### src/rtl/clk_div_bank_pkg.sv
// clk_div_bank shared types and helpers.
// Channel state, config bundle, validity rule.
package clk_div_bank_pkg;

  localparam int unsigned DEF_DIV_W = 16;

  typedef enum logic [1:0] {
    IDLE,
    RUN,
    STOPPING
  } chan_state_e;

  typedef struct packed {
    logic [DEF_DIV_W-1:0] period;
    logic [DEF_DIV_W-1:0] high;
  } cfg_t;

  function automatic int unsigned ch_w(
    input int unsigned n
  );
    return (n > 1) ? $clog2(n) : 1;
  endfunction

  function automatic logic cfg_is_valid(
    input logic [31:0] period,
    input logic [31:0] high,
    input logic [31:0] ch,
    input logic [31:0] n_ch
  );
    return (period >= 32'd2) &&
           (high >= 32'd1) &&
           (high < period) &&
           (ch < n_ch);
  endfunction

endpackage

### src/rtl/clk_div_bank_if.sv
// clk_div_bank config write port.
// valid/ready transfer plus a rejection pulse.
interface clk_div_bank_if
  import clk_div_bank_pkg::*;
#(
  parameter int unsigned N_CH  = 4,
  parameter int unsigned DIV_W = DEF_DIV_W
);

  localparam int unsigned CH_W = ch_w(N_CH);

  logic             cfg_valid_i;
  logic             cfg_ready_o;
  logic [CH_W-1:0]  cfg_ch_i;
  logic [DIV_W-1:0] cfg_period_i;
  logic [DIV_W-1:0] cfg_high_i;
  logic             cfg_err_o;

  modport master (
    output cfg_valid_i,
    output cfg_ch_i,
    output cfg_period_i,
    output cfg_high_i,
    input  cfg_ready_o,
    input  cfg_err_o
  );

  modport slave (
    input  cfg_valid_i,
    input  cfg_ch_i,
    input  cfg_period_i,
    input  cfg_high_i,
    output cfg_ready_o,
    output cfg_err_o
  );

endinterface

### src/rtl/clk_div_chan.sv
// One divided-clock channel.
// FSM, counter, active/shadow cfg, registered clk/rise.
module clk_div_chan
  import clk_div_bank_pkg::*;
#(
  parameter int unsigned DIV_W      = DEF_DIV_W,
  parameter int unsigned DEF_PERIOD = 4,
  parameter int unsigned DEF_HIGH   = 2
) (
  input  logic clk,
  input  logic reset_n,
  input  logic en_i,
  input  logic wr_i,
  input  cfg_t wr_cfg_i,
  output logic clk_o,
  output logic rise_o,
  output logic running_o,
  output logic pending_o
);

  localparam cfg_t DEF_CFG = '{
    period: DEF_DIV_W'(DEF_PERIOD),
    high:   DEF_DIV_W'(DEF_HIGH)
  };

  chan_state_e      state_q, state_d;
  logic [DIV_W-1:0] cnt_q, cnt_d;
  cfg_t             act_q, act_d;
  cfg_t             shd_q, shd_d;
  logic             pend_q, pend_d;
  logic             clk_q, clk_d;
  logic             rise_q, rise_d;

  logic [DIV_W-1:0] per;
  logic [DIV_W-1:0] hi;
  logic [DIV_W-1:0] nxt;
  logic             wrap;
  logic             apply;

  // Next state: count, wrap, boundary apply, stop at period end.
  always_comb begin
    state_d = state_q;
    cnt_d   = cnt_q;
    act_d   = act_q;
    shd_d   = shd_q;
    pend_d  = pend_q;
    clk_d   = clk_q;
    rise_d  = 1'b0;

    per   = DIV_W'(act_q.period);
    wrap  = (cnt_q == per - DIV_W'(1));
    apply = pend_q && ((state_q == IDLE) || wrap);
    hi    = apply ? DIV_W'(shd_q.high)
                  : DIV_W'(act_q.high);
    nxt   = wrap ? '0 : cnt_q + DIV_W'(1);

    if (apply) begin
      act_d  = shd_q;
      pend_d = 1'b0;
    end
    // A write is only accepted while nothing is pending.
    if (wr_i) begin
      shd_d  = wr_cfg_i;
      pend_d = 1'b1;
    end

    unique case (state_q)
      IDLE: begin
        if (en_i) begin
          state_d = RUN;
          cnt_d   = '0;
          clk_d   = 1'b1;
          rise_d  = 1'b1;
        end
      end
      RUN, STOPPING: begin
        if (wrap && !en_i) begin
          state_d = IDLE;
          cnt_d   = '0;
          clk_d   = 1'b0;
        end else begin
          state_d = en_i ? RUN : STOPPING;
          cnt_d   = nxt;
          clk_d   = (nxt < hi);
          rise_d  = wrap;
        end
      end
      default: state_d = IDLE;
    endcase
  end

  // Channel registers; reset drops the clock and any shadow.
  always_ff @(posedge clk or negedge reset_n) begin
    if (!reset_n) begin
      state_q <= IDLE;
      cnt_q   <= '0;
      act_q   <= DEF_CFG;
      shd_q   <= DEF_CFG;
      pend_q  <= 1'b0;
      clk_q   <= 1'b0;
      rise_q  <= 1'b0;
    end else begin
      state_q <= state_d;
      cnt_q   <= cnt_d;
      act_q   <= act_d;
      shd_q   <= shd_d;
      pend_q  <= pend_d;
      clk_q   <= clk_d;
      rise_q  <= rise_d;
    end
  end

  assign clk_o     = clk_q;
  assign rise_o    = rise_q;
  assign running_o = (state_q != IDLE);
  assign pending_o = pend_q;

endmodule

### src/rtl/clk_div_bank.sv
// Bank of N_CH programmable clock dividers.
// Config decode, ready mux, error pulse.
module clk_div_bank
  import clk_div_bank_pkg::*;
#(
  parameter int unsigned N_CH       = 4,
  parameter int unsigned DIV_W      = DEF_DIV_W,
  parameter int unsigned DEF_PERIOD = 4,
  parameter int unsigned DEF_HIGH   = 2
) (
  input  logic            clk,
  input  logic            reset_n,
  input  logic [N_CH-1:0] en_i,
  clk_div_bank_if.slave   cfg,
  output logic [N_CH-1:0] clk_o,
  output logic [N_CH-1:0] rise_o,
  output logic [N_CH-1:0] running_o,
  output logic [N_CH-1:0] pending_o
);

  localparam int unsigned CH_W = ch_w(N_CH);
  localparam int unsigned PAD  = 1 << CH_W;

  logic [PAD-1:0]  pend_pad;
  logic            fire;
  logic            good;
  logic [N_CH-1:0] wr;
  cfg_t            wr_cfg;
  logic            err_q, err_d;

  // Decode a transfer into a per-channel write or a reject.
  always_comb begin
    pend_pad = '0;
    pend_pad[N_CH-1:0] = pending_o;
    fire = cfg.cfg_valid_i && cfg.cfg_ready_o;
    good = cfg_is_valid(
      32'(cfg.cfg_period_i),
      32'(cfg.cfg_high_i),
      32'(cfg.cfg_ch_i),
      32'(N_CH)
    );
    wr_cfg = '{
      period: DEF_DIV_W'(cfg.cfg_period_i),
      high:   DEF_DIV_W'(cfg.cfg_high_i)
    };
    for (int i = 0; i < N_CH; i++) begin
      wr[i] = fire && good &&
              (cfg.cfg_ch_i == CH_W'(i));
    end
    err_d = fire && !good;
  end

  // One-cycle reject pulse.
  always_ff @(posedge clk or negedge reset_n) begin
    if (!reset_n) begin
      err_q <= 1'b0;
    end else begin
      err_q <= err_d;
    end
  end

  // Out-of-range channels read as not pending.
  assign cfg.cfg_ready_o = ~pend_pad[cfg.cfg_ch_i];
  assign cfg.cfg_err_o   = err_q;

  for (genvar g = 0; g < N_CH; g++) begin : g_ch
    clk_div_chan #(
      .DIV_W      (DIV_W),
      .DEF_PERIOD (DEF_PERIOD),
      .DEF_HIGH   (DEF_HIGH)
    ) u_chan (
      .clk       (clk),
      .reset_n   (reset_n),
      .en_i      (en_i[g]),
      .wr_i      (wr[g]),
      .wr_cfg_i  (wr_cfg),
      .clk_o     (clk_o[g]),
      .rise_o    (rise_o[g]),
      .running_o (running_o[g]),
      .pending_o (pending_o[g])
    );
  end

endmodule
### src/flat_wrapper.sv
// flat-port wrapper written by rule: the top's interface ports become plain ports
module clk_div_bank_flat import clk_div_bank_pkg::*;
#(
  parameter int unsigned N_CH       = 4,
  parameter int unsigned DIV_W      = DEF_DIV_W,
  parameter int unsigned DEF_PERIOD = 4,
  parameter int unsigned DEF_HIGH   = 2
)
  (clk, reset_n, en_i, clk_o, rise_o, running_o, pending_o, cfg_cfg_valid_i, cfg_cfg_ch_i, cfg_cfg_period_i, cfg_cfg_high_i, cfg_cfg_ready_o, cfg_cfg_err_o);
  clk_div_bank_if #(.N_CH(N_CH), .DIV_W(DIV_W)) cfg_i ();
  input  logic clk;
  input  logic reset_n;
  input  logic [N_CH-1:0] en_i;
  output logic [N_CH-1:0] clk_o;
  output logic [N_CH-1:0] rise_o;
  output logic [N_CH-1:0] running_o;
  output logic [N_CH-1:0] pending_o;
  input wire logic [$bits(cfg_i.cfg_valid_i)-1:0] cfg_cfg_valid_i;
  input wire logic [$bits(cfg_i.cfg_ch_i)-1:0] cfg_cfg_ch_i;
  input wire logic [$bits(cfg_i.cfg_period_i)-1:0] cfg_cfg_period_i;
  input wire logic [$bits(cfg_i.cfg_high_i)-1:0] cfg_cfg_high_i;
  output wire logic [$bits(cfg_i.cfg_ready_o)-1:0] cfg_cfg_ready_o;
  output wire logic [$bits(cfg_i.cfg_err_o)-1:0] cfg_cfg_err_o;
  assign cfg_i.cfg_valid_i = cfg_cfg_valid_i;
  assign cfg_i.cfg_ch_i = cfg_cfg_ch_i;
  assign cfg_i.cfg_period_i = cfg_cfg_period_i;
  assign cfg_i.cfg_high_i = cfg_cfg_high_i;
  assign cfg_cfg_ready_o = cfg_i.cfg_ready_o;
  assign cfg_cfg_err_o = cfg_i.cfg_err_o;
  clk_div_bank #(.N_CH(N_CH), .DIV_W(DIV_W), .DEF_PERIOD(DEF_PERIOD), .DEF_HIGH(DEF_HIGH)) u_core (.clk(clk), .reset_n(reset_n), .en_i(en_i), .cfg(cfg_i), .clk_o(clk_o), .rise_o(rise_o), .running_o(running_o), .pending_o(pending_o));
endmodule
### config.mk
export PLATFORM = asap7
export DESIGN_NAME = clk_div_bank_flat
export DESIGN_NICKNAME = d
export VERILOG_FILES = /design/src/rtl/clk_div_bank_pkg.sv /design/src/rtl/clk_div_bank_if.sv /design/src/rtl/clk_div_chan.sv /design/src/rtl/clk_div_bank.sv /design/src/flat_wrapper.sv
export SDC_FILE = /design/constraint.sdc
export NUM_CORES = 1
export LEC_CHECK = 0
export ABC_AREA = 1
export BUFFER_PORTS_ARGS = -buffer_cell BUFx3_ASAP7_75t_R
export CORE_ASPECT_RATIO = 0.75
export CORE_UTILIZATION = 47
export CORNER = WC
export DETAILED_ROUTE_END_ITERATION = 8
export PLACE_DENSITY = 0.65
export SLEW_MARGIN = 20
export SYNTH_ARGS = -nofsm -noshare
export SYNTH_HDL_FRONTEND = slang
export SYNTH_SLANG_ARGS = --single-unit
### constraint.sdc
# times in ps, capacitances in fF
create_clock -name clk -period 990 [get_ports clk]
set_input_delay 297 -clock clk [delete_from_list [all_inputs] [get_ports clk]]
set_output_delay 297 -clock clk [all_outputs]
set_load 0.5 [all_outputs]
### asap7_excerpts/config.mk
# Some lines of asap7/config.mk
# The design's config.mk overrides what is set with ?=.
export DONT_USE_CELLS          = *x1p*_ASAP7* *xp*_ASAP7*
export DONT_USE_CELLS          += SDF* ICG*
export PLACE_DENSITY ?= 0.60
export MIN_ROUTING_LAYER       ?= M2
export MIN_CLK_ROUTING_LAYER   ?= M4
export MAX_ROUTING_LAYER       ?= M7
### asap7_excerpts/tech.lef
# Some lines of asap7/lef/asap7_tech_1x_201209.lef
LAYER M2
  TYPE ROUTING ;
  DIRECTION HORIZONTAL ;
  WIDTH 0.018 ;
  PITCH 0.045 0.036 ;
END M2
LAYER M3
  TYPE ROUTING ;
  DIRECTION VERTICAL ;
  PITCH 0.036 ;
  WIDTH 0.018 ;
END M3
LAYER M4
  TYPE ROUTING ;
  DIRECTION HORIZONTAL ;
  PITCH 0.048 ;
  WIDTH 0.024 ;
END M4
LAYER M5
  TYPE ROUTING ;
  DIRECTION VERTICAL ;
  PITCH 0.048 ;
  WIDTH 0.024 ;
END M5
LAYER M6
  TYPE ROUTING ;
  DIRECTION HORIZONTAL ;
  PITCH 0.064 ;
  WIDTH 0.032 ;
END M6
LAYER M7
  TYPE ROUTING ;
  DIRECTION VERTICAL ;
  PITCH 0.064 ;
  WIDTH 0.032 ;
  TYPE ROUTING ;
  DIRECTION VERTICAL ;
END M7
# Some lines of asap7/lef/asap7sc7p5t_28_R_1x_220121a.lef
SITE asap7sc7p5t
  CLASS CORE ;
  SIZE 0.054 BY 0.270 ;
END asap7sc7p5t
### asap7_excerpts/setRC.tcl
# Some lines of asap7/setRC.tcl
# kohm/um and fF/um, for estimates until the routed wires are extracted.
set_layer_rc -layer M2 -resistance 4.62311E-02 -capacitance 1.84542E-01
set_layer_rc -layer M3 -resistance 3.63251E-02 -capacitance 1.53955E-01
set_layer_rc -layer M4 -resistance 2.03083E-02 -capacitance 1.89434E-01
set_layer_rc -layer M5 -resistance 1.93005E-02 -capacitance 1.71593E-01
set_layer_rc -layer M6 -resistance 1.18619E-02 -capacitance 1.76146E-01
set_layer_rc -layer M7 -resistance 1.25311E-02 -capacitance 1.47030E-01
set_wire_rc -signal -resistance 3.23151E-02 -capacitance 1.73323E-01
set_wire_rc -clock -resistance 5.13971E-02 -capacitance 1.44549E-01
### asap7_excerpts/cells.lib
/* Excerpt of the cell library that the flow read, with its values unchanged. It holds, for a
   selection of cell families, the type with the most instances after synthesis of run 1. Some cells
   of the worst setup path after synthesis of run 1 are included. Some of that path's arcs have
   their delay table, with only the index points near the path's slews and loads. Where several
   tables fit an arc's edges, the slowest sets its delay; tables that set no delay on this path are
   left out. Further tables are examples, with their first few index points only. Units and nominal
   conditions, the same in each file, are given once. Other cells, attributes and tables are
   omitted. */
/* asap7/lib/NLDM/asap7sc7p5t_AO_RVT_SS_nldm_211120.lib.gz */
library (asap7sc7p5t_AO_RVT_SS_nldm_211120) {
  delay_model : table_lookup;
  capacitive_load_unit (1,ff);
  leakage_power_unit : "1pW";
  time_unit : "1ps";
  voltage_unit : "1V";
  nom_temperature : 100;
  nom_voltage : 0.63;
  operating_conditions (PVT_0P63V_100C) {
    process : 1;
    temperature : 100;
    voltage : 0.63;
  }
  lu_table_template (delay_template_7x7_x1) {
    variable_1 : input_net_transition;
    variable_2 : total_output_net_capacitance;
  }
  cell (AO21x1_ASAP7_75t_R) {
    area : 0.08748;
    pin (Y) {
      direction : output;
      function : "(A1 * A2) + (B)";
      max_capacitance : 46.08;
      timing () {
        related_pin : "B";
        timing_sense : positive_unate;
        timing_type : combinational;
        when : "(!A1 * A2)";
        cell_rise (delay_template_7x7_x1) {
          index_1 ("20, 40, 80");
          index_2 ("0.72, 1.44");
          values ( \
            "25.0036, 29.9268", \
            "30.6768, 35.6699", \
            "38.6171, 43.681" \
          );
        }
      }
    }
    pin (A1) {
      direction : input;
      capacitance : 0.514506;
    }
    pin (A2) {
      direction : input;
      capacitance : 0.528252;
    }
    pin (B) {
      direction : input;
      capacitance : 0.529141;
    }
  }
}
/* asap7/lib/NLDM/asap7sc7p5t_INVBUF_RVT_SS_nldm_220122.lib.gz */
library (asap7sc7p5t_INVBUF_RVT_SS_nldm_211120) {
  lu_table_template (delay_template_7x7_x1) {
    variable_1 : input_net_transition;
    variable_2 : total_output_net_capacitance;
  }
  cell (INVx1_ASAP7_75t_R) {
    area : 0.04374;
    leakage_power () {
      value : 707.158;
    }
    pin (Y) {
      direction : output;
      function : "!A";
      max_capacitance : 46.08;
      timing () {
        related_pin : "A";
        timing_sense : negative_unate;
        timing_type : combinational;
        cell_fall (delay_template_7x7_x1) {
          index_1 ("5, 10, 20");
          index_2 ("0.72, 1.44");
          values ( \
            "8.10077, 11.6397", \
            "10.0385, 13.475", \
            "13.3213, 17.2632" \
          );
        }
      }
    }
    pin (A) {
      direction : input;
      capacitance : 0.578766;
    }
  }
}
/* asap7/lib/NLDM/asap7sc7p5t_SEQ_RVT_SS_nldm_220123.lib */
library (asap7sc7p5t_SEQ_RVT_SS_nldm_220123) {
  power_lut_template (passive_power_template_7x1) {
    variable_1 : input_transition_time;
  }
  cell (DFFASRHQNx1_ASAP7_75t_R) {
    area : 0.37908;
    leakage_power () {
      value : 4004.39;
    }
    pin (QN) {
      direction : output;
      function : "IQN";
      max_capacitance : 46.08;
    }
    pin (CLK) {
      direction : input;
      capacitance : 0.433982;
      internal_power () {
        when : "(!D * !RESETN * !SETN * !QN)";
        rise_power (passive_power_template_7x1) {
          index_1 ("5, 10, 20");
          values ( \
            "0.212268, 0.210696, 0.208206" \
          );
        }
      }
    }
    pin (D) {
      direction : input;
      capacitance : 0.527811;
    }
    pin (RESETN) {
      direction : input;
      capacitance : 0.704025;
    }
    pin (SETN) {
      direction : input;
      capacitance : 1.02641;
    }
    ff (IQN,IQNN) {
      clear : "!SETN";
      clocked_on : "CLK";
      next_state : "!D";
      preset : "!RESETN";
    }
  }
}
/* asap7/lib/NLDM/asap7sc7p5t_SIMPLE_RVT_SS_nldm_211120.lib.gz */
library (asap7sc7p5t_SIMPLE_RVT_SS_nldm_211120) {
  lu_table_template (delay_template_7x7_x1) {
    variable_1 : input_net_transition;
    variable_2 : total_output_net_capacitance;
  }
  cell (MAJx2_ASAP7_75t_R) {
    area : 0.13122;
    pin (Y) {
      direction : output;
      function : "(A * B) + (A * C) + (B * C)";
      max_capacitance : 92.16;
      timing () {
        related_pin : "A";
        timing_sense : positive_unate;
        timing_type : combinational;
        when : "(B * !C)";
        cell_fall (delay_template_7x7_x1) {
          index_1 ("5, 10, 20, 40");
          index_2 ("1.44, 2.88");
          values ( \
            "39.2817, 44.7234", \
            "40.5213, 45.9731", \
            "43.2577, 48.7086", \
            "49.4732, 54.8446" \
          );
        }
      }
    }
    pin (A) {
      direction : input;
      capacitance : 0.55588;
    }
    pin (B) {
      direction : input;
      capacitance : 1.04623;
    }
    pin (C) {
      direction : input;
      capacitance : 0.882621;
    }
  }
  cell (NAND3x1_ASAP7_75t_R) {
    area : 0.16038;
    pin (Y) {
      direction : output;
      function : "(!A) + (!B) + (!C)";
      max_capacitance : 46.08;
      timing () {
        related_pin : "A";
        timing_sense : negative_unate;
        timing_type : combinational;
        cell_rise (delay_template_7x7_x1) {
          index_1 ("20, 40, 80");
          index_2 ("2.88, 5.76, 11.52");
          values ( \
            "33.9947, 52.8632, 89.8683", \
            "41.0953, 60.2667, 97.364", \
            "54.8731, 74.7559, 111.279" \
          );
        }
      }
    }
    pin (A) {
      direction : input;
      capacitance : 1.2053;
    }
    pin (B) {
      direction : input;
      capacitance : 1.17111;
    }
    pin (C) {
      direction : input;
      capacitance : 1.11928;
    }
  }
  cell (NOR2x1_ASAP7_75t_R) {
    area : 0.08748;
    leakage_power () {
      value : 1352.53;
    }
    pin (Y) {
      direction : output;
      function : "(!A * !B)";
      max_capacitance : 46.08;
      timing () {
        related_pin : "B";
        timing_sense : negative_unate;
        timing_type : combinational;
        cell_rise (delay_template_7x7_x1) {
          index_1 ("5, 10, 20, 40, 80, 160");
          index_2 ("0.72, 1.44, 2.88");
          values ( \
            "12.1889, 16.9342, 26.1668", \
            "13.4956, 18.2622, 27.5688", \
            "16.5138, 21.2471, 30.6211", \
            "20.4932, 26.8619, 36.9603", \
            "25.4163, 33.7926, 47.462", \
            "30.898, 42.3245, 60.5409" \
          );
        }
      }
    }
    pin (A) {
      direction : input;
      capacitance : 0.940205;
    }
    pin (B) {
      direction : input;
      capacitance : 0.955654;
    }
  }
}
* The excerpt's cells in the synthesized netlist of run 1
Instances and area:
- NOR2x1 | number 364, area 31.843 um2
- INVx1 | number 347, area 15.178 um2
- DFFASRHQNx1 | number 341, area 129.266 um2
- AO21x1 | number 241, area 21.083 um2
- NAND3x1 | number 105, area 16.840 um2
- MAJx2 | number 4, area 0.525 um2
- types not in the excerpt (31) | number 1282, area 137.125 um2
- total | number 2684, area 351.859 um2

* Cell delays on the worst setup path before layout of run 1
Ideal clock, no wire load.
Launch: kind input -> register, arrival at the input port 297.0 ps
Arc by arc:
- INVx1 | pins A -> Y, edge in and out rise -> fall, input transition 0.0 ps, output load 0.99 fF, arc delay 7.5 ps
- AND2x2 | pins B -> Y, edge in and out fall -> fall, input transition 11.9 ps, output load 0.56 fF, arc delay 27.9 ps
- MAJx2 | pins A -> Y, edge in and out fall -> fall, input transition 11.3 ps, output load 0.56 fF, arc delay 37.5 ps
- MAJx2 | pins A -> Y, edge in and out fall -> fall, input transition 14.6 ps, output load 1.06 fF, arc delay 40.4 ps
- AOI21x1 | pins B -> Y, edge in and out fall -> rise, input transition 17.2 ps, output load 0.90 fF, arc delay 19.8 ps
- OAI22x1 | pins B1 -> Y, edge in and out rise -> fall, input transition 25.2 ps, output load 0.53 fF, arc delay 17.5 ps
- OA21x2 | pins B -> Y, edge in and out fall -> fall, input transition 18.2 ps, output load 0.95 fF, arc delay 28.2 ps
- NOR2x1 | pins B -> Y, edge in and out fall -> rise, input transition 15.5 ps, output load 0.87 fF, arc delay 16.2 ps
- OAI21x1 | pins A2 -> Y, edge in and out rise -> fall, input transition 20.8 ps, output load 0.88 fF, arc delay 15.8 ps
- AOI21x1 | pins A2 -> Y, edge in and out fall -> rise, input transition 21.8 ps, output load 0.87 fF, arc delay 20.2 ps
- OAI21x1 | pins A2 -> Y, edge in and out rise -> fall, input transition 26.0 ps, output load 2.09 fF, arc delay 22.5 ps
- NAND3x1 | pins A -> Y, edge in and out fall -> rise, input transition 30.3 ps, output load 3.82 fF, arc delay 43.9 ps
- NOR2x1 | pins B -> Y, edge in and out rise -> fall, input transition 74.2 ps, output load 1.01 fF, arc delay 29.7 ps
- BUFx2 | pins A -> Y, edge in and out fall -> fall, input transition 29.1 ps, output load 7.30 fF, arc delay 52.5 ps
- BUFx2 | pins A -> Y, edge in and out fall -> fall, input transition 43.0 ps, output load 9.54 fF, arc delay 62.8 ps
- NOR2x1 | pins B -> Y, edge in and out fall -> rise, input transition 53.9 ps, output load 0.53 fF, arc delay 20.3 ps
- AO21x1 | pins B -> Y, edge in and out rise -> rise, input transition 26.5 ps, output load 0.53 fF, arc delay 25.5 ps
At the end point: arrival time 785.3 ps, data required time 955.2 ps, setup slack 169.9 ps

==> out/results.ini, run 1 <==
[global_route]
grt_pass1_wl_um = 11500
gr-total-overflow = 0
grt_pass1_vias = 21200
grt_usage_pct = 10.2
grt_max_degree = 66

[clock_tree]
cts_max_level = 1
cts_resized = 0
clk_latency_ps = 139
cts_tree = done
cts_hold_buf = 0
postCtsSetupRepairBufs = 0
clk_path_buf_depth = 3
cts_sinks = 341
path_clk_slew_ps = 25
cts_made_buffers = 21
ctsRootBufferMaster = BUFx8

[timing]
fin_tns_setup_ps = 0
period_needed_ps = 884
fmax_mhz = 1130
whs_ps = 75.2
finalHoldViolations = 0
worst_pin_slew_ps = 242
drv_slew = 0
finalCritPeriodShare_pct = 89.3
rsz0062_at_grt = no
timing.slew.headroom_pct = 24.4
fin_skew_ps = 16.1
setup_viol = 0

[status]
status = finished, final reports clean

[worst_setup_path]
r2r-start = u_core.g_ch[3].u_chan.per[1]
rr_endpoint = u_core.g_ch[3].u_chan.clk_o
cp_cell_sequence = NAND2x2 -> NOR2x2 -> NAND2x1 -> NOR2x1 -> NAND2x1 -> AOI21x1 -> INVx1 -> NAND2x1 -> NOR3x1 -> AOI21x1 -> NOR2x2 -> BUFx6f -> NAND2x1 -> AOI21x1 -> NOR2x1 -> NAND2x1 -> NOR2x1 -> AOI21x1 -> OAI21x1 -> AOI21x1
slowest_delay_ps = 137
cp_data_arrival_time_ps = 986
cp.depth = 20
critPathCapture = u_core.g_ch[3].u_chan.clk_o
crit_slowest_cell = DFFASRHQNx1
endpoint_kind = register
worstRegToRegCells = 20
required_ps = 1091
r2r_slack_ps = 106
crit_family = simple AND/OR/NAND/NOR gates
critPathKind = reg -> reg
critical_path_peak_fanout = 20
critPathLaunch = u_core.g_ch[3].u_chan.per[1]
worst-path-buf-inv = 2
worstSetupStartpointType = register

[routing]
postRouteAntennaNets = 0
dr_total_vias = 23700
avgViaCountPerCell = 7.39
wl_per_cell_um = 2.32
drt_pre_antenna_iters = 4
wl_um = 7430
first_iter_violations = 603
drc_errors = 0

[place]
hpwl_um = 5580
place.gp.congestion = 0.575
io_buffers = 58

[floorplan]
start_util_pct = 47.5
row_count = 87
ioPinCount = 59
coreArea_um2 = 741
die-area_um2 = 863
die_h_um = 25.7
die_w_um = 33.6

[cells_and_area]
multiInputGateArea_um2 = 194
area_growth_syn_to_layout_pct = 7.55
post-route-util_pct = 51.1
antenna_cells = 0
seq_area_um2 = 129
drive_gt1_share_pct = 13.2
final.fill_count = 3728
nNetsFinal = 3017

[synthesis]
ys_warn_count = 1
ys.flop_type = DFFASRHQNx1
synth.most_common_cell = NOR2x1
syn_area_um2 = 352
synthTopCellsByCount = NOR2x1 (364), INVx1 (347), DFFASRHQNx1 (341)
syn_avg_cell_area_um2 = 0.131
synth-seq-cells = 341
ys_seq_area_share_pct = 36.7
yosysUniqueCellTypes = 37
synthesis.instances = 2684
post-synth-top-area-cell = DFFASRHQNx1
yosysTopAreaCellShare_pct = 36.7
async_flop_share_pct = 100
yosys-top-cells-area = DFFASRHQNx1 (37%), NOR2x1 (9.0%), NAND2x1 (8.3%), OAI21x1 (6.2%), AO21x1 (6.0%)

[pwr]
vdd_ir_drop_max_uv = 1970
leakage_uw = 3.38
p_per_area_nw_per_um2 = 4660

[run]
maxCapViolCount = 0

[worst_hold_path]
holdPathStages = 1
hold_path_class = reg -> reg

==> how the worst min path moves through the flow <==
| stage | from | end |
|---|---|---|
| after floorplan | u_core.g_ch[3].u_chan.shd_q[16] | u_core.g_ch[3].u_chan.per[0] |
| after detailed placement | u_core.g_ch[2].u_chan.shd_q[21] | u_core.g_ch[2].u_chan.per[5] |
| final | u_core.g_ch[2].u_chan.shd_q[25] | u_core.g_ch[2].u_chan.per[9] |
| after global placement | u_core.g_ch[3].u_chan.shd_q[27] | u_core.g_ch[3].u_chan.per[11] |
| after global routing | u_core.g_ch[2].u_chan.shd_q[25] | u_core.g_ch[2].u_chan.per[9] |
| after CTS | u_core.g_ch[2].u_chan.shd_q[25] | u_core.g_ch[2].u_chan.per[9] |
==> per-layer routing <==
| metal | GRT usage [%] | wire (um) | vias to the layer above | share of wire, % |
|---|---|---|---|---|
| M7 | 0 | 0 | - | 0 |
| M6 | 0.269 | 17 | 0 | 0.23 |
| M5 | 0.900 | 91 | 14 | 1.2 |
| M4 | 2.37 | 781 | 100 | 11 |
| M3 | 20.3 | 3560 | 1289 | 48 |
| M2 | 26.4 | 2980 | 13500 | 40 |
| M1 | - | - | 8840 | - |
==> metrics by stage <==
step	cells	setup WS [ps]	total power, uW	instance area, um2
after floorplan	3024	170	1420	367
after global placement	3169	96.4	1510	369
after detailed placement	3169	93.4	1520	369
after CTS	3207	111	1770	378
after global routing	3209	64.0	1840	378
final	3209	106	1770	378
==> cells by family (layout without fill, tap and decap cells) <==
group,Yosys count,count (layout),share of synthesized area [%]
compound gates,708,708,21.7
xor+xnor,123,123,5.61
fa+ha+maj,4,4,0.149
buf+inv,527,494,8.14
flops,341,341,36.7
other cells,1,341,0.0124
simple gates,980,980,27.7
==> layout by cell type (no fill, tap or decap), types with 4 or more instances in the layout <==
cell type / n
AOI22x1: 7
AO32x1: 50
XOR2x2: 96
NAND2x2: 16
INVx1: 343
INVx2: 8
OAI22x1: 13
OR2x2: 6
OAI21x1: 188
BUFx6f: 10
OR4x1: 6
DFFASRHQNx1: 341
MAJx2: 4
NOR2x2: 8
AOI21x1: 180
NAND3x1: 105
AO21x1: 241
NOR3x1: 30
TIEHIx1: 341
XNOR2x2: 27
AND3x1: 23
OA21x2: 18
AND4x1: 12
BUFx3: 63
OA22x2: 5
NOR2x1: 364
BUFx5: 4
BUFx16f: 18
BUFx2: 27
BUFx10: 4
AND2x2: 60
NAND2x1: 333
OR3x1: 13
==> cell type report <==
type,instances,area share [%]
inverter,351,4.09
timing repair buffer,105,2.59
tap,218,1.68
multi-input combinational,1815,51.2
sequential,341,34.2
tie,341,3.94
clock buffer,25,1.85
clock inverter,13,0.458
==> worst register-to-register path: stages, from the launching register on <==
cell         delay (ps)
DFFASRHQNx1         137
NAND2x2              55
NOR2x2               49
NAND2x1              40
NOR2x1               33
NAND2x1              45
AOI21x1              31
INVx1                24
NAND2x1              20
NOR3x1               32
AOI21x1              32
NOR2x2               79
BUFx6f               70
NAND2x1              42
AOI21x1              33
NOR2x1               26
NAND2x1              25
NOR2x1               20
AOI21x1              23
OAI21x1              18
AOI21x1              18
==> report_power, final <==
part | internal (uW) | total [uW] | switching (uW)
clock | 123 | 248 | 125
combinational | 384 | 895 | 508
sequential | 481 | 622 | 141
total | 988 | 1770 | 774
==> registers in the layout, indices dropped and copies added (netlist names) <==
signal,flops
u_core.g_ch.u_chan.cnt_q,64
u_core.cfg.cfg_err_o,1
u_core.g_ch.u_chan.rise_o,4
u_core.g_ch.u_chan.per,64
u_core.g_ch.u_chan.state_q,8
u_core.g_ch.u_chan.shd_q,128
u_core.g_ch.u_chan.clk_o,4
u_core.g_ch.u_chan.act_q,64
u_core.g_ch.u_chan.pending_o,4
Power figures use the tool's default switching activity.
==> run 2: changes to the inputs <==
==> constraint.sdc (replaced) <==
# times in ps, capacitances in fF
create_clock -name clk -period 990 [get_ports clk]
set_input_delay 297 -clock clk [delete_from_list [all_inputs] [get_ports clk]]
set_output_delay 297 -clock clk [all_outputs]
set_load 5 [all_outputs]
==> run 2 against run 1 <==
Combinational power up 1%. Power increased by 0.27%. Flip-flop and latch count unchanged. First-iteration DRC count is 14% lower. Register-to-register slack is essentially flat. Routed wire length up 0.12%. Sequential power about the same. Worst hold slack improved by 1.3 ps. Setup slack worse by 1.3 ps. Utilization barely moved. Via count is 0.38% higher. Largest cell class unchanged. Largest power group unchanged. Highest routed layer unchanged.
==> out/results.ini, run 2 (same netlist as run 1, synthesis figures left out) <==
[routing]
dr_total_vias = 23800  ; was 23,700
first_iter_violations = 516  ; was 603
drt_pre_antenna_iters = 4  ; unchanged
wl_m3_um = 3570  ; was 3560 um
wl_per_cell_um = 2.32  ; about the same
wl_m4_um = 716  ; was 781 um
wl_um = 7440  ; was 7430 um
drc_errors = 0  ; unchanged
postRouteAntennaNets = 0  ; unchanged
wl_m2_um = 3060  ; was 2980 um
highest_layer = M6  ; unchanged
avgViaCountPerCell = 7.41  ; was 7.39

[timing]
setup_slack_ps = 104  ; was 106 ps
period_needed_ps = 886  ; was 884 ps
fin_tns_setup_ps = 0  ; unchanged
rsz0062_at_grt = no  ; unchanged
drv_slew = 0  ; unchanged
finalHoldViolations = 0  ; unchanged
finalCritPeriodShare_pct = 89.5  ; was 89.3%
timing.slew.headroom_pct = 32.9  ; was 24.4%
setup_viol = 0  ; unchanged
fmax_mhz = 1130  ; about the same
worst_pin_slew_ps = 215  ; was 242 ps
fin_skew_ps = 15.6  ; was 16.1 ps

[floorplan]
die_h_um = 25.7  ; unchanged
start_util_pct = 47.5  ; unchanged
row_count = 87  ; unchanged
coreArea_um2 = 741  ; unchanged
ioPinCount = 59  ; unchanged
die-area_um2 = 863  ; unchanged
die_w_um = 33.6  ; unchanged

[place]
place_worst_setup_slack_ps = 108  ; was 93.4 ps
place.gp.congestion = 0.575  ; about the same
io_buffers = 58  ; unchanged
hpwl_um = 5600  ; was 5580 um

[cells_and_area]
final_cell_mix = NOR2x1 (364), INVx1 (343), DFFASRHQNx1 (341), TIEHIx1 (341), NAND2x1 (333)  ; unchanged
area_growth_syn_to_layout_pct = 7.57  ; was 7.55%
antenna_cells = 0  ; unchanged
largest_reg_flops = 128  ; unchanged
largest-register = u_core.g_ch.u_chan.shd_q  ; unchanged
final_common_cell = NOR2x1  ; unchanged
nNetsFinal = 3019  ; was 3,017
drive_gt1_share_pct = 13.2  ; about the same

[worst_setup_path]
r2r_slack_ps = 104  ; was 106 ps
worstRegToRegCells = 20  ; unchanged
worstSetupStartpointType = register  ; unchanged
endpoint_kind = register  ; unchanged
required_ps = 1091  ; about the same
critical_path_peak_fanout = 16  ; was 20
critPathKind = reg -> reg  ; unchanged
cp_data_arrival_time_ps = 986  ; about the same
r2r-start = u_core.g_ch[0].u_chan.per[0]  ; was u_core.g_ch[3].u_chan.per[1]
rr_endpoint = u_core.g_ch[0].u_chan.clk_o  ; was u_core.g_ch[3].u_chan.clk_o

[global_route]
grt_pass1_wl_um = 11600  ; was 11,500 um
grt_usage_pct = 10.3  ; was 10.2%
grt_max_degree = 73  ; was 66
gr-total-overflow = 0  ; unchanged
grt_pass1_vias = 21500  ; was 21,200

[clock_tree]
postCtsSetupRepairBufs = 0  ; unchanged
cts_tree = done  ; unchanged
clk_latency_ps = 137  ; was 139 ps
path_clk_slew_ps = 25  ; about the same
cts_max_level = 1  ; unchanged
ctsRootBufferMaster = BUFx8  ; unchanged
cts_resized = 0  ; unchanged
cts_sinks = 341  ; unchanged
cts_made_buffers = 21  ; unchanged
clk_path_buf_depth = 3  ; unchanged
cts_hold_buf = 0  ; unchanged

[worst_hold_path]
hold_path_class = reg -> reg  ; unchanged
hold_end = u_core.g_ch[2].u_chan.per[8]  ; was u_core.g_ch[2].u_chan.per[9]
hp-start = u_core.g_ch[2].u_chan.shd_q[24]  ; was u_core.g_ch[2].u_chan.shd_q[25]
holdPathStages = 1  ; unchanged

[pwr]
leakage_uw = 3.39  ; was 3.38 uW
p_per_area_nw_per_um2 = 4680  ; was 4660 nW/um2
vdd_ir_drop_max_uv = 1620  ; was 1970 uV

[status]
status = finished, final reports clean  ; unchanged

[run]
maxCapViolCount = 0  ; unchanged

## run 2: stage by stage
stage	cell area (um2)	hold WS [ps]	utilization (%)	total power [uW]	std cells
after floorplan	367	82.3	-	1430	3024
after CTS	378	76.7	51.0	1770	3206
after global routing	379	77.8	51.1	1840	3210
final	379	76.5	51.1	1770	3210
after global placement	370	84.2	49.9	1520	3169
after detailed placement	370	85.1	49.9	1530	3169
## run 2: layout make-up
| type | instances | area [um2] |
|---|---|---|
| Inverter | 351 | 15.5 |
| Timing Repair Buffer | 107 | 10.3 |
| Tap cell | 218 | 6.36 |
| Sequential cell | 341 | 129 |
| Multi-Input combinational cell | 1815 | 194 |
| Clock inverter | 10 | 1.09 |
| Clock buffer | 27 | 7.20 |
| Tie cell | 341 | 14.9 |
| Fill cell | 3820 | 362 |
## run 2: per-layer routing
metal  vias to the layer above  global-route usage, %
M7                           -                      0
M6                           0                 0.0799
M5                           6                  0.955
M4                          84                   2.37
M3                        1236                   20.3
M2                       13600                   26.9
M1                        8843                      -
## run 2: worst max path at each step
stage | slack (ps) | start | to | cells past startpoint
6_report | 104 | u_core.g_ch[0].u_chan.per[0] | u_core.g_ch[0].u_chan.clk_o | 20
4_1_cts | 112 | u_core.g_ch[0].u_chan.per[0] | u_core.g_ch[0].u_chan.clk_o | 20
3_5_place_dp | 108 | cfg_cfg_high_i[0] | u_core.g_ch[1].u_chan.shd_q[21] | 17
2_1_floorplan | 170 | cfg_cfg_high_i[0] | u_core.g_ch[0].u_chan.shd_q[10] | 17
3_3_place_gp | 113 | cfg_cfg_high_i[0] | u_core.g_ch[1].u_chan.shd_q[31] | 17
5_1_grt | 63 | u_core.g_ch[1].u_chan.cnt_q[0] | u_core.g_ch[1].u_chan.clk_o | 20
## run 2: power by group
group	internal, uW	switching (uW)
clock	123	119
sequential	481	139
combinational	386	518
## run 2: worst max-delay path, cell delays in order, from the launching register on
cell and delay [ps]:
DFFASRHQNx1 121, NAND2x2 57, NOR2x2 49, NAND2x1 53, NOR2x1 32, NAND3x1 31
AOI21x1 23, NAND2x1 29, INVx1 20, NAND2x1 29, NOR2x1 64, INVx2 79
AND2x2 57, INVx1 19, AOI21x1 30, NOR2x1 23, NAND2x1 28, NOR2x1 26
AOI21x1 26, OAI21x1 24, AOI21x1 21
==> run 3: changes to the inputs <==
BUFFER_PORTS_ARGS = -buffer_cell BUFx2_ASAP7_75t_R   (was -buffer_cell BUFx3_ASAP7_75t_R)
==> run 3 against run 2 <==
Sequential power hardly changed. Sequential share of layout area hardly changed. Critical path depth stayed put. Maximum frequency is 0.63% lower. Clock-buffer cell count is 1 lower. Flip-flop and latch count stayed put. Cell area is 0.13% lower. Register-to-register slack worse by 6 ps. Clock power hardly changed. Via count is 0.68% lower. First-iteration DRC count is 3.9% lower. Routed wire length is 0.13% higher.
==> out/results.ini, run 3 (same netlist as run 1, synthesis figures left out) <==
[cells_and_area]
final.fill_count = 3830  ; was 3,820
seq_area_um2 = 129  ; unchanged
nNetsFinal = 3028  ; was 3,019
largest-register = u_core.g_ch.u_chan.shd_q  ; unchanged
final_cell_mix = NOR2x1 (364), INVx1 (343), DFFASRHQNx1 (341), TIEHIx1 (341), NAND2x1 (333)  ; unchanged
largest_reg_flops = 128  ; unchanged
antenna_cells = 0  ; unchanged
drive_gt1_share_pct = 13.5  ; was 13.2%
area_growth_syn_to_layout_pct = 7.43  ; was 7.57%
multiInputGateArea_um2 = 194  ; unchanged
final_cell_area_um2 = 378  ; was 379 um2
post-route-util_pct = 51.0  ; was 51.1%
final_common_cell = NOR2x1  ; unchanged

[worst_setup_path]
r2r_slack_ps = 99  ; was 104 ps
critPathKind = reg -> reg  ; unchanged
endpoint_kind = register  ; unchanged
rr_endpoint = u_core.g_ch[3].u_chan.clk_o  ; was u_core.g_ch[0].u_chan.clk_o
r2r-start = u_core.g_ch[3].u_chan.per[0]  ; was u_core.g_ch[0].u_chan.per[0]
required_ps = 1089  ; was 1091 ps
crit_top_cell = NAND2x1
worstSetupStartpointType = register  ; unchanged
cp.depth = 20  ; unchanged
cp_data_arrival_time_ps = 991  ; was 986 ps
cp_cell_sequence = NAND2x2 -> NOR2x2 -> NAND2x1 -> NOR2x1 -> NAND2x1 -> AOI21x1 -> INVx1 -> NAND2x1 -> NOR3x1 -> AOI21x1 -> NOR2x2 -> BUFx6f -> NAND2x1 -> NAND2x1 -> NOR2x1 -> OAI21x1 -> OAI21x1 -> AOI21x1 -> OAI21x1 -> AOI21x1  ; was NAND2x2 -> NOR2x2 -> NAND2x1 -> NOR2x1 -> NAND3x1 -> AOI21x1 -> NAND2x1 -> INVx1 -> NAND2x1 -> NOR2x1 -> INVx2 -> AND2x2 -> INVx1 -> AOI21x1 -> NOR2x1 -> NAND2x1 -> NOR2x1 -> AOI21x1 -> OAI21x1 -> AOI21x1
worst-path-buf-inv = 2  ; was 3
worstRegToRegCells = 20  ; unchanged
critical_path_peak_fanout = 20  ; was 16
crit_family = simple AND/OR/NAND/NOR gates  ; unchanged
crit_slowest_cell = DFFASRHQNx1  ; unchanged
slowest_delay_ps = 137  ; was 121 ps

[worst_hold_path]
hold_end = u_core.g_ch[3].u_chan.per[0]  ; was u_core.g_ch[2].u_chan.per[8]
hp-start = u_core.g_ch[3].u_chan.shd_q[16]  ; was u_core.g_ch[2].u_chan.shd_q[24]
holdPathStages = 1  ; unchanged
hold_path_class = reg -> reg  ; unchanged

[timing]
period_needed_ps = 891  ; was 886 ps
fmax_mhz = 1120  ; was 1130 MHz
fin_skew_ps = 12.9  ; was 15.6 ps
rsz0062_at_grt = no  ; unchanged
setup_viol = 0  ; unchanged
fin_tns_setup_ps = 0  ; unchanged
drv_slew = 0  ; unchanged
timing.slew.headroom_pct = 19.4  ; was 32.9%
setup_slack_ps = 98.7  ; was 104 ps
finalHoldViolations = 0  ; unchanged
finalCritPeriodShare_pct = 90.0  ; was 89.5%
worst_pin_slew_ps = 258  ; was 215 ps

[pwr]
vdd_ir_drop_max_uv = 2090  ; was 1620 uV
leakage_uw = 3.37  ; was 3.39 uW
p_per_area_nw_per_um2 = 4670  ; was 4680 nW/um2

[clock_tree]
ctsRootBufferMaster = BUFx8  ; unchanged
cts_sinks = 341  ; unchanged
path_clk_slew_ps = 25  ; about the same
cts_tree = done  ; unchanged
clk_latency_ps = 134  ; was 137 ps
clk_path_buf_depth = 3  ; unchanged
cts_resized = 0  ; unchanged
cts_hold_buf = 0  ; unchanged
postCtsSetupRepairBufs = 0  ; unchanged
cts_max_level = 1  ; unchanged
cts_made_buffers = 21  ; unchanged

[floorplan]
coreArea_um2 = 741  ; unchanged
die_w_um = 33.6  ; unchanged
start_util_pct = 47.5  ; unchanged
ioPinCount = 59  ; unchanged
row_count = 87  ; unchanged
die-area_um2 = 863  ; unchanged
die_h_um = 25.7  ; unchanged

[status]
status = finished, final reports clean  ; unchanged

[global_route]
grt_pass1_vias = 21600  ; was 21,500
gr-total-overflow = 0  ; unchanged
grt_pass1_wl_um = 11600  ; about the same
grt_max_degree = 76  ; was 73
grt_usage_pct = 10.3  ; about the same

[routing]
drc_errors = 0  ; unchanged
postRouteAntennaNets = 0  ; unchanged
first_iter_violations = 496  ; was 516
wl_um = 7450  ; was 7440 um
wl_m4_um = 827  ; was 716 um
wl_m2_um = 2970  ; was 3060 um
wl_per_cell_um = 2.32  ; about the same
wl_m3_um = 3550  ; was 3570 um
avgViaCountPerCell = 7.34  ; was 7.41
drt_pre_antenna_iters = 5  ; was 4
dr_total_vias = 23600  ; was 23,800

[place]
hpwl_um = 5640  ; was 5600 um
postPlaceCellArea_um2 = 370  ; about the same
io_buffers = 58  ; unchanged
place.gp.congestion = 0.584  ; was 0.575
place_worst_setup_slack_ps = 101  ; was 108 ps

[run]
maxCapViolCount = 0  ; unchanged

[run 3: cell type report]
| cell class | count | share of cell area (%) |
|---|---|---|
| Timing Repair Buffer | 116 | 2.57 |
| Multi-Input combinational cell | 1815 | 51.3 |
| Inverter | 351 | 4.09 |
| Tie cell | 341 | 3.95 |
| Clock inverter | 11 | 0.336 |
| Clock buffer | 26 | 1.88 |
| Sequential cell | 341 | 34.2 |
| Tap cell | 218 | 1.68 |
[run 3: per-layer routing]
metal,track usage (%),share of wire (%),up-vias
M3,20.3,48,1264
M5,1.09,1.4,0
M6,0,0,0
M4,2.70,11,67
M2,26.5,40,13400
M7,0,0,-
M1,-,-,8861
[run 3: worst reg2reg max path: stages, from the launching register on]
cell	delay, ps
DFFASRHQNx1	137
NAND2x2	59
NOR2x2	49
NAND2x1	40
NOR2x1	34
NAND2x1	47
AOI21x1	32
INVx1	22
NAND2x1	19
NOR3x1	31
AOI21x1	31
NOR2x2	78
BUFx6f	73
NAND2x1	27
NAND2x1	37
NOR2x1	33
OAI21x1	26
OAI21x1	18
AOI21x1	23
OAI21x1	20
AOI21x1	19
[run 3: stage by stage]
| stage | hold slack [ps] | cells | power [uW] |
|---|---|---|---|
| floorplan | 82.3 | 3024 | 1430 |
| global placement | 84.3 | 3182 | 1510 |
| detailed placement | 84.6 | 3182 | 1530 |
| CTS | 74.1 | 3219 | 1770 |
| global route | 76.5 | 3219 | 1840 |
| finish | 73.5 | 3219 | 1760 |
[run 3: how the worst max path moves through the flow]
stage / from / to / slack [ps]
2_1_floorplan: cfg_cfg_high_i[0] / u_core.g_ch[0].u_chan.shd_q[10] / 170
3_3_place_gp: cfg_cfg_high_i[1] / u_core.g_ch[0].u_chan.shd_q[22] / 106
3_5_place_dp: cfg_cfg_high_i[1] / u_core.g_ch[0].u_chan.shd_q[31] / 101
4_1_cts: u_core.g_ch[3].u_chan.per[0] / u_core.g_ch[3].u_chan.clk_o / 99
5_1_grt: u_core.g_ch[3].u_chan.per[0] / u_core.g_ch[3].u_chan.clk_o / 64
6_report: u_core.g_ch[3].u_chan.per[0] / u_core.g_ch[3].u_chan.clk_o / 99
[run 3: power by group]
group          internal, uW  leakage [uW]  switching, uW
sequential              481         0.777            140
combinational           383          2.42            513
clock                   123         0.170            121
total                   986          3.37            775
